--- config.mk ---
export PLATFORM = asap7
export DESIGN_NAME = integral_window_ctrl
export DESIGN_NICKNAME = d
export VERILOG_FILES = /design/src/rtl/integral_window_ctrl.sv
export SDC_FILE = /design/constraint.sdc
export NUM_CORES = 1
export LEC_CHECK = 0
export BUFFER_PORTS_ARGS = -buffer_cell BUFx4_ASAP7_75t_R
export CAP_MARGIN = 5
export CORE_MARGIN = 1.2
export CORE_UTILIZATION = 40
export CORNER = BC
export DETAILED_ROUTE_END_ITERATION = 12
export PLACE_DENSITY_LB_ADDON = 0.1
export SYNTH_ARGS = -nofsm -noshare
export SYNTH_HDL_FRONTEND = slang
export SYNTH_SLANG_ARGS = --single-unit
--- constraint.sdc ---
# times in ps, capacitances in fF
create_clock -name clk_os -period 599 [get_ports clk_os]
set_input_delay 119.8 -clock clk_os [delete_from_list [all_inputs] [get_ports clk_os]]
set_output_delay 119.8 -clock clk_os [all_outputs]
set_load 1 [all_outputs]
--- src/rtl/integral_window_ctrl.sv ---
// integral_window_ctrl
// Accepts a raster pixel stream and forwards each frame pixel to a row-chain
// FIFO. Each forwarded pixel is tagged with its column and line. The block
// also flags the pixels where a full WINDOW_SIZE x WINDOW_SIZE detection
// window ends.
//
// Ports:
//   clk_os          sole clock, rising edge
//   reset_os        synchronous active-high reset
//   i_pixel         incoming pixel
//   i_pixel_valid   i_pixel valid this cycle
//   i_frame_start   marks i_pixel as pixel (0,0) of a new frame
//   i_stall         back-pressure from the row chain
//   o_ready         block accepts a pixel this cycle
//   o_wen           write enable to the row chain (one cycle per pixel)
//   o_fifo_in       pixel to the row chain
//   o_col / o_row   coordinates of the pixel on o_fifo_in
//   o_window_valid  a full window ends at (o_row, o_col)
//   o_frame_done    coincides with the o_wen of the last frame pixel
module integral_window_ctrl #(
  parameter int DATA_WIDTH   = 8,
  parameter int FRAME_WIDTH  = 640,
  parameter int FRAME_HEIGHT = 480,
  parameter int WINDOW_SIZE  = 24
) (
  input  logic                  clk_os,
  input  logic                  reset_os,
  input  logic [DATA_WIDTH-1:0] i_pixel,
  input  logic                  i_pixel_valid,
  input  logic                  i_frame_start,
  input  logic                  i_stall,
  output logic                  o_ready,
  output logic                  o_wen,
  output logic [DATA_WIDTH-1:0] o_fifo_in,
  output logic [9:0]            o_col,
  output logic [8:0]            o_row,
  output logic                  o_window_valid,
  output logic                  o_frame_done
);

  localparam int COL_W = (FRAME_WIDTH  > 1) ? $clog2(FRAME_WIDTH)  : 1;
  localparam int ROW_W = (FRAME_HEIGHT > 1) ? $clog2(FRAME_HEIGHT) : 1;

  localparam logic [COL_W-1:0] COL_LAST   = COL_W'(FRAME_WIDTH - 1);
  localparam logic [ROW_W-1:0] ROW_LAST   = ROW_W'(FRAME_HEIGHT - 1);
  localparam logic [COL_W-1:0] WIN_COL_LO = COL_W'(WINDOW_SIZE - 1);
  localparam logic [ROW_W-1:0] WIN_ROW_LO = ROW_W'(WINDOW_SIZE - 1);

  typedef enum logic [1:0] {IDLE, FILL, RUN, DONE} state_t;

  state_t                  state_q, state_d;
  logic [COL_W-1:0]        col_q, col_d;
  logic [ROW_W-1:0]        row_q, row_d;
  logic                    wen_q, wen_d;
  logic [DATA_WIDTH-1:0]   fifo_in_q, fifo_in_d;
  logic [9:0]              col_out_q, col_out_d;
  logic [8:0]              row_out_q, row_out_d;
  logic                    window_valid_q, window_valid_d;
  logic                    frame_done_q, frame_done_d;

  logic                    accept;
  logic                    take;
  logic                    last_pix;
  logic [COL_W-1:0]        pix_col;
  logic [ROW_W-1:0]        pix_row;

  // DONE is the single cycle in which no pixel is taken. Everywhere else the
  // block is ready unless the row chain pushes back.
  assign o_ready = (state_q != DONE) && !i_stall;
  assign accept  = i_pixel_valid && o_ready;

  // Next-state logic. col_q/row_q hold the coordinates of the next pixel to
  // be accepted. pix_col/pix_row are the coordinates assigned to the pixel
  // accepted this cycle. A frame_start always forces that pixel to (0,0),
  // so it also aborts a frame in progress.
  always_comb begin
    state_d        = state_q;
    col_d          = col_q;
    row_d          = row_q;
    wen_d          = 1'b0;
    fifo_in_d      = fifo_in_q;
    col_out_d      = col_out_q;
    row_out_d      = row_out_q;
    window_valid_d = 1'b0;
    frame_done_d   = 1'b0;
    take           = 1'b0;
    last_pix       = 1'b0;
    pix_col        = '0;
    pix_row        = '0;

    case (state_q)
      IDLE: begin
        if (accept && i_frame_start) begin
          take    = 1'b1;
          state_d = FILL;
        end
      end
      FILL, RUN: begin
        if (accept) begin
          take = 1'b1;
          if (i_frame_start) begin
            state_d = FILL;
          end else begin
            pix_col = col_q;
            pix_row = row_q;
            if (row_q == ROW_LAST && col_q == COL_LAST) begin
              last_pix     = 1'b1;
              state_d      = DONE;
              frame_done_d = 1'b1;
            end else if (state_q == FILL && row_q == WIN_ROW_LO && col_q == WIN_COL_LO) begin
              state_d = RUN;
            end
          end
        end
      end
      DONE: begin
        state_d = IDLE;
      end
      default: begin
        state_d = IDLE;
      end
    endcase

    if (take) begin
      wen_d          = 1'b1;
      fifo_in_d      = i_pixel;
      col_out_d      = 10'(pix_col);
      row_out_d      = 9'(pix_row);
      window_valid_d = (pix_row >= WIN_ROW_LO) && (pix_col >= WIN_COL_LO);
      if (last_pix) begin
        col_d = '0;
        row_d = '0;
      end else if (pix_col == COL_LAST) begin
        col_d = '0;
        row_d = pix_row + ROW_W'(1);
      end else begin
        col_d = pix_col + COL_W'(1);
        row_d = pix_row;
      end
    end
  end

  // State, counter and output registers. Reset takes priority over
  // everything, including a stalled or mid-frame cycle.
  always_ff @(posedge clk_os) begin
    if (reset_os) begin
      state_q        <= IDLE;
      col_q          <= '0;
      row_q          <= '0;
      wen_q          <= 1'b0;
      fifo_in_q      <= '0;
      col_out_q      <= '0;
      row_out_q      <= '0;
      window_valid_q <= 1'b0;
      frame_done_q   <= 1'b0;
    end else begin
      state_q        <= state_d;
      col_q          <= col_d;
      row_q          <= row_d;
      wen_q          <= wen_d;
      fifo_in_q      <= fifo_in_d;
      col_out_q      <= col_out_d;
      row_out_q      <= row_out_d;
      window_valid_q <= window_valid_d;
      frame_done_q   <= frame_done_d;
    end
  end

  assign o_wen          = wen_q;
  assign o_fifo_in      = fifo_in_q;
  assign o_col          = col_out_q;
  assign o_row          = row_out_q;
  assign o_window_valid = window_valid_q;
  assign o_frame_done   = frame_done_q;

endmodule
==> out/results.tsv, run 1 <==
stage	metric	value	unit
setup_path	critPathCaptureType	flip-flop	
yosys	synth_top_area_share	39.5	%
placement	port_buffers	43	
yosys	synth_seq_cells	51	
timing	worst_slew_pin_slew	182	ps
yosys	ys_types	28	
global_route	grt_max_degree	39	
yosys	synth.largest_area_cell	DFFHQNx1	
pwr	p_leak	27.5	nW
setup_path	cpPeakStageDelay	75	ps
yosys	syn_nets	318	
routing	routed_wirelength	762	um
run	drv_cap	0	
run_status	status	finished clean	
die	start_util	41.4	%
yosys	yosysSeqAreaShare	39.5	%
layout	area_delta_synth_final	15.5	%
timing	period_minus_slack	307	ps
clocking	cts-resized-gates	0	
layout	fin_area	43.5	um^2
clocking	cts_tree	built	
setup_path	r2r-start	state_q[0]	
die	ios	44	
timing	period_share	51.2	%
layout	final_layout_size_suffix_gt1_share	33.8	%
yosys	ys_top_cells_by_area	DFFHQNx1 40%, OR3x1 7.0%, INVx1 5.6%	
pwr	pwr_density_cell	5520	mW/mm^2
setup_path	cp.depth	7	
clocking	htreeDepth	2	
layout	instances_no_fill	404	
setup_path	arrival	341	ps
routing	ant_nets	0	
setup_path	slowest_stage	NOR2x1	
routing	post-route-drc-count	0	
setup_path	path_buf_inv	2	
yosys	syn_area	37.6	um^2
global_route	overflow	0	
yosys	synth.avg_cell_area	0.123	um^2
clocking	hold_buffers	0	
timing	setup_viol	0	
layout	nNetsFinal	346	
global_route	track_usage	6.37	%
global_route	grt_pass1_wl	1240	um
setup_path	path_cells	BUFx4 -> INVx1 -> OR3x1 -> NOR2x1 -> AND3x1 -> AO32x1 -> AO21x2	
setup_path	start_kind	input pin	
setup_path	crit_type	in2reg	
yosys	yosysWarnings	1	
clocking	cts_buffers	5	
timing	finalWorstSetupSlack	292	ps
pwr	irDropWorstVdd	1.43	mV
setup_path	cp.required	633	ps
timing	setup_tns	0	ps
timing	slew_headroom	43.0	%
placement	place.gp.congestion	0.525	
layout	antenna_cells	0	
clocking	clock_latency	44	ps
setup_path	path_delay_family	simple AND/OR/NAND/NOR gates	
routing	post_drt_wl_per_cell	1.89	um
clocking	root_buffer	BUFx2	
clocking	clkSinkCount	51	
placement	dp.cells	396	
setup_path	cp_max_fo	23	
timing	fmax	3.26	GHz
timing	slew_violations	0	
yosys	syn_inst	305	
die	dieArea	146	um^2
min_path	hold_depth	2	
min_path	min_from	o_col[5]	
placement	place_area	42.4	um^2
routing	drtIter0Drc	47	
die	die-height	12.1	um
timing	rsz0062_at_grt	false	
routing	drtPass1Iterations	4	
placement	dp_hpwl	543	um
setup_path	rr_worst_depth	6	
routing	vias_per_cell	6.65	
die	rows	35	
clocking	cts_setup_buffers	0	
timing	skew	5.26	ps
setup_path	critPathLaunch	i_pixel_valid	
placement	pre_cts_slack	245	ps
min_path	hold_path_class	reg2reg	
die	coreArea	90.8	um^2
timing	hold_viol_final	0	
clocking	clk_pin_slew	35	ps
clocking	cts_buffer_depth	2	
global_route	grt_pass1_vias	2482	
die	die_w	12.1	um
routing	vias	2686	
## Yosys cell counts, drive strengths merged
master / count
NOR3: 2
BUF: 22
AND2: 23
INV: 48
AND3: 6
XNOR2: 6
AOI21: 8
OR5: 8
NOR2: 20
OA21: 11
OR3: 30
AND4: 1
AO22: 9
OR2: 8
NAND2: 4
OAI22: 6
AO32: 3
AO21: 10
OR4: 9
DFFHQN: 51
OAI21: 6
OA22: 1
OA211: 13
## sequential cells by signal (all words and copies together), names as in the netlist
name and count:
o_col 10, col_q 10, state_q 2, o_frame_done 1, o_fifo_in 8, row_q 9, o_window_valid 1, o_wen 1
o_row 9
## metal layers
metal,wire length [um],track usage (%)
M4,46,1.72
M6,0,0
M7,0,0
M5,17,1.36
M3,342,11.8
M2,356,16.2
## worst min-delay path, stage by stage (launching register included)
cell and delay [ps]:
DFFHQNx1 44, OAI22x1 8, AND2x2 14
## power breakdown
group / total, mW / internal (mW) / switching [mW]
registers: 0.131 / 0.130 / 0.000919
clock network: 0.0905 / 0.0473 / 0.0432
logic: 0.0186 / 0.00869 / 0.00992
## cell type report
class	instances	area (um^2)
Multi-Input combinational cell	184	19.0
Tap cell	70	2.04
Sequential cell	51	14.9
Inverter	48	2.10
Timing Repair Buffer	43	4.39
Clock buffer	8	1.11
Fill cell	493	47.4
## cell families (layout without fill, tap and decap cells)
kind of cell,count (synthesis),after routing,synth area share [%]
simple gates,111,111,27.2
xor+xnor,6,6,2.63
buf+inv,70,99,10.1
flops,51,51,39.5
compound gates,67,67,20.5
## layout by cell type, fill, tap and decap left out, types with 2 or more instances in the layout
master / Yosys / layout
AO32x1: 3 / 3
NOR2x1: 20 / 20
INVx1: 48 / 48
OR5x1: 8 / 8
AND3x1: 6 / 6
OA21x2: 11 / 11
OR4x1: 8 / 8
NOR3x1: 2 / 2
NAND2x1: 4 / 4
OA211x2: 13 / 13
OR2x2: 8 / 8
AO21x1: 9 / 9
AOI21x1: 8 / 8
BUFx4: 0 / 43
XNOR2x1: 2 / 2
XNOR2x2: 4 / 4
OR3x1: 30 / 30
DFFHQNx1: 51 / 51
AO22x1: 9 / 9
AND2x2: 23 / 23
OAI21x1: 6 / 6
OAI22x1: 6 / 6
BUFx2: 18 / 6
## through the flow
step	hold slack, ps	utilization, %	power, mW
after global placement	48.4	46.6	0.154
after CTS	50.2	47.8	0.241
after floorplan	46.8	-	0.149
after detailed placement	48.9	46.6	0.154
final	50.3	47.8	0.240
after global routing	52.0	47.8	0.245
## final timing paths
kind         endpoint  slack [ps]
min          o_col[5]          50
max          row_q[6]         292
max reg2reg  row_q[6]         307
min reg2reg  o_col[5]          50
No activity file was read; power rests on OpenSTA's default activity.
==> run 2, diff against run 1 <==
ABC_AREA = 1   (was default)
clock period = 300 ps   (was 599 ps; I/O delays follow)
==> out/results.tsv, run 2 <==
stage	metric	value	unit
timing	hold_viol_final	0	
layout	nNetsFinal	409	
min_path	hold_path_class	in2reg	
clocking	clkSinkCount	51	
clocking	clk_pin_slew	39	ps
layout	final_common_cell	INVx1	
yosys	yosysWarnings	1	
global_route	grt_pass1_wl	1340	um
timing	setup_viol	0	
yosys	yosys-top-cells-count	63 x INVx1, 51 x DFFHQNx1, 31 x NOR2x1, 25 x AND2x2, 24 x NAND2x1	
clocking	cts-resized-gates	0	
layout	num-fill-cells	582	
setup_path	start_kind	flip-flop	
setup_path	critPathLaunch	state_q[1]	
yosys	ys_async_sr_fraction	0	%
setup_path	cpPeakStageDelay	62	ps
timing	slew_violations	0	
setup_path	r2r-start	state_q[1]	
pwr	irDropWorstVdd	3.52	mV
global_route	track_usage	6.40	%
yosys	ys_types	34	
timing	period_share	85.6	%
timing	period_minus_slack	257	ps
setup_path	critPathCaptureType	flip-flop	
yosys	synth.largest_area_cell	DFFHQNx1	
layout	final_layout_size_suffix_gt1_share	33.5	%
routing	vias	2942	
layout	antenna_cells	0	
timing	worst_slew_pin_slew	59.5	ps
routing	post-route-drc-count	0	
global_route	grt_pass1_vias	2835	
clocking	cts_tree	built	
timing	setup_tns	0	ps
placement	port_buffers	43	
timing	fmax	3.89	GHz
yosys	synth.avg_cell_area	0.121	um^2
yosys	synth_most_common_cell	INVx1	
routing	drtPass1Iterations	3	
pwr	p_leak	31.2	nW
timing	rsz0062_at_grt	false	
clocking	root_buffer	BUFx2	
yosys	synth_top_area_share	35.0	%
layout	final_cell_mix	63 x INVx1, 51 x DFFHQNx1, 43 x BUFx4, 31 x NOR2x1, 25 x AND2x2	
clocking	cts_setup_buffers	0	
die	start_util	41.5	%
setup_path	path_cells	INVx2 -> AOI21x1 -> NAND2x2 -> NOR2x2 -> NAND3x1 -> INVx1 -> NAND3x1 -> INVx2 -> NAND2x1 -> NAND2x1 -> AOI21x1	
clocking	cts_buffers	5	
die	rows	37	
setup_path	arrival	290	ps
yosys	yosysSeqAreaShare	35.0	%
pwr	pwr_density_cell	8860	mW/mm^2
global_route	overflow	0	
clocking	clock_latency	46	ps
global_route	grt_max_degree	19	
yosys	syn_area	42.5	um^2
clocking	cts_buffer_depth	2	
setup_path	slowest_stage	DFFHQNx1	
routing	drtIter0Drc	51	
yosys	ys.flop_type	DFFHQNx1	
yosys	syn_nets	364	
die	ios	44	
routing	routed_wirelength	833	um
setup_path	crit_type	reg2reg	
timing	whs	30.2	ps
timing	slew_headroom	81.4	%
setup_path	cp_max_fo	12	
min_path	min_from	i_pixel[5]	
setup_path	cp.required	333	ps
layout	area_delta_synth_final	15.8	%
die	dieArea	162	um^2
die	coreArea	102	um^2
yosys	ys_top_cells_by_area	DFFHQNx1 35%, INVx1 6.5%, NOR2x1 6.4%	
yosys	synth_seq_cells	51	
routing	vias_per_cell	6.25	
run_status	status	finished clean	
die	die_w	12.7	um
yosys	syn_inst	351	
die	die-height	12.7	um
clocking	htreeDepth	2	
routing	ant_nets	0	
placement	dp_hpwl	638	um
clocking	hold_buffers	0	
routing	post_drt_wl_per_cell	1.77	um
run	drv_cap	0	
timing	skew	5.71	ps
placement	place.gp.congestion	0.569	
-- run 2: changes by cell type after synthesis, moves of 12 or more --
cell	before	now
AO21x1	9	21
NOR2x2	0	12
OR3x1	30	0
INVx1	48	63
NAND2x1	4	24
NAND3x1	0	12
-- run 2: final cells by class --
type / instances / area, um^2 / share of cell area (%)
clock buffer: 5 / 0.365 / 0.740
timing repair buffer: 49 / 4.91 / 9.98
inverter: 69 / 3.13 / 6.37
clock inverter: 3 / 0.292 / 0.592
multi-input combinational: 220 / 23.5 / 47.7
tap: 74 / 2.16 / 4.38
sequential: 51 / 14.9 / 30.2
-- run 2: critical path: cells and delay by family, from the launching register on --
kind	cells	cell delay, ps
simple gates	6	112
flops	1	62
buf+inv	3	42
compound gates	2	22
-- run 2: where the power goes --
| group | internal, mW | switching [mW] |
|---|---|---|
| logic | 0.0218 | 0.0262 |
| clock network | 0.0319 | 0.0930 |
| registers | 0.261 | 0.00283 |
| total | 0.314 | 0.122 |
-- run 2: cell families (layout without fill, tap and decap cells) --
logic type	count (synthesis)	in the layout	share of synthesized area [%]
DFF	51	51	35.0
buffers and inverters	80	126	9.74
and+or+nand+nor	145	145	36.5
AOI/OAI and AO/OA	73	73	18.0
xor gates and xnor gates	2	2	0.789
-- run 2: final timing paths --
kind	to	slack, ps	cells past startpoint
hold / removal	o_fifo_in[5]	30	2
setup reg to reg	row_q[7]	43	11
hold reg to reg	o_row[3]	51	3
setup / recovery	row_q[7]	43	11
-- run 2: through the flow --
stage | cell area (um^2) | setup slack [ps] | utilization, % | cells | total power [mW]
5_1_grt | 49.2 | 34.3 | 48.0 | 471 | 0.451
6_report | 49.2 | 43.2 | 48.0 | 471 | 0.436
4_1_cts | 49.2 | 45.5 | 48.0 | 471 | 0.441
3_5_place_dp | 48.6 | 41.2 | 47.4 | 463 | 0.322
2_1_floorplan | 42.5 | 78.2 | - | 351 | 0.306
3_3_place_gp | 48.6 | 45.8 | 47.4 | 463 | 0.322
-- run 2: per-layer routing --
metal	share of wire (%)	GRT usage (%)	wire length, um
M3	46	12.3	385
M6	0.36	0.267	3
M2	44	14.8	368
M4	6.0	2.24	50
M7	0	0	0
M5	3.0	1.78	25
==> run 3, diff against run 2 <==
CTS_BUF_LIST = BUFx8_ASAP7_75t_R   (was default)
RECOVER_POWER = 25   (was default)
clock period = 320 ps   (was 300 ps; I/O delays follow)
==> out/results.tsv, run 3 (synthesized netlist as in run 2, its figures left out) <==
stage	metric	value	unit
global_route	grt_max_degree	20	
die	coreArea	102	um^2
run	drv_cap	0	
routing	ant_nets	0	
global_route	track_usage	6.58	%
setup_path	start_kind	flip-flop	
setup_path	crit_type	reg2reg	
pwr	irDropWorstVdd	3.10	mV
timing	worst_slew_pin_slew	62.0	ps
placement	port_buffers	43	
clocking	htreeDepth	2	
setup_path	critPathCaptureType	flip-flop	
run_status	status	finished clean	
global_route	grt_pass1_vias	2858	
layout	fin_util	48.7	%
global_route	overflow	0	
timing	period_minus_slack	255	ps
layout	nNetsFinal	408	
setup_path	rr_worst_depth	11	
setup_path	critPathLaunch	state_q[0]	
die	rows	37	
min_path	hold_path_class	in2reg	
routing	routed_wirelength	851	um
timing	skew	3.91	ps
clocking	cts_buffers	5	
layout	final_layout_size_suffix_gt1_share	33.3	%
setup_path	cp.required	348	ps
pwr	pwr-share-comb	9.5	%
routing	post_drt_wl_per_cell	1.81	um
pwr	p_switching	0.124	mW
clocking	hold_buffers	0	
routing	vias_per_cell	6.27	
timing	slew_headroom	80.6	%
pwr	pwr_density_cell	9400	mW/mm^2
layout	final_cell_mix	63 x INVx1, 51 x DFFHQNx1, 43 x BUFx4, 31 x NOR2x1, 25 x AND2x2	
layout	area_delta_synth_final	17.4	%
routing	drtPass1Iterations	4	
die	die_w	12.7	um
pwr	fin_total_pwr	0.469	mW
setup_path	arrival	283	ps
pwr	seqPwrFrac	52.7	%
layout	final_common_cell	INVx1	
global_route	grt_pass1_wl	1390	um
die	ios	44	
min_path	min_from	i_pixel[5]	
clocking	cts_setup_buffers	0	
timing	hold_viol_final	0	
setup_path	cp_max_fo	12	
timing	finalWorstSetupSlack	65.1	ps
die	die-height	12.7	um
clocking	clkSinkCount	51	
routing	post-route-drc-count	0	
placement	dp_hpwl	646	um
clocking	root_buffer	BUFx8	
routing	drtIter0Drc	68	
min_path	hold_depth	2	
pwr	internal_power	0.345	mW
clocking	cts-resized-gates	0	
die	start_util	41.5	%
timing	period_share	79.7	%
clocking	clk_pin_slew	18	ps
clocking	clock_latency	41	ps
layout	antenna_cells	0	
timing	fmax	3.92	GHz
placement	place.gp.congestion	0.568	
timing	setup_tns	0	ps
timing	rsz0062_at_grt	false	
clocking	cts_tree	built	
pwr	swShare	26.5	%
pwr	p_leak	31.7	nW
timing	setup_viol	0	
die	dieArea	162	um^2
routing	vias	2949	
clocking	cts_buffer_depth	2	
placement	pre_cts_slack	58.4	ps
timing	slew_violations	0	
setup_path	r2r-start	state_q[0]	
pwr	power.clock.fraction	37.8	%
==> run 3: cell types whose count changed in the layout (fill, tap and decap cells not counted) <==
cell / previous run / this run
INVx5: 1 / 0
INVx3: 1 / 0
INVx4: 1 / 2
BUFx3: 6 / 5
CKINVDCx6p67: 0 / 1
BUFx2: 5 / 0
BUFx8: 0 / 5
==> run 3: layout make-up <==
cell class / instances / area (um^2)
inverters: 69 / 3.13
fillers: 575 / 52.6
repair buffers: 48 / 4.83
flip-flops and latches: 51 / 14.9
well taps: 74 / 2.16
multi-input cells: 220 / 23.5
clock buffers: 5 / 0.875
clock inverters: 3 / 0.554
==> run 3: worst max-delay path, cell delays in order (launching register included) <==
cell	delay, ps
DFFHQNx1	57
INVx4	13
AOI21x1	14
NAND2x2	16
NOR2x2	28
NAND3x1	29
INVx1	21
NAND3x1	24
INVx2	7
NAND2x1	8
NAND2x1	8
AOI21x1	9
==> run 3: power groups by stage <==
stage                     combinational (mW)  sequential [mW]  clock (mW)
final                                 0.0446            0.247       0.177
after global routing                  0.0470            0.247       0.186
after CTS                             0.0451            0.248       0.180
after detailed placement              0.0449            0.256           0
after global placement                0.0448            0.256           0
after floorplan                       0.0312            0.256           0
==> run 3: final timing paths <==
check	slack (ps)	endpoint
worst max-delay path	65	row_q[7]
worst min-delay path	42	o_fifo_in[5]
worst max register to register	65	row_q[7]
worst min register to register	49	o_row[3]
==> run 3: layer usage <==
metal	vias to the layer above	wire length [um]	global-route usage (%)	part of all wire [%]
M1	1201	-	-	-
M2	1596	388	16.4	46
M3	121	386	12.1	45
M4	31	45	1.63	5.3
M5	0	31	2.18	3.6
M6	0	0	0	0
M7	-	0	0	0
==> run 3: stage by stage <==
stage,cells,area [um^2],hold slack (ps)
final,470,49.9,41.7
after global routing,470,49.9,40.5
after CTS,470,49.9,42.8
after detailed placement,462,48.5,48.7
after global placement,462,48.5,48.4
after floorplan,351,42.5,48.9
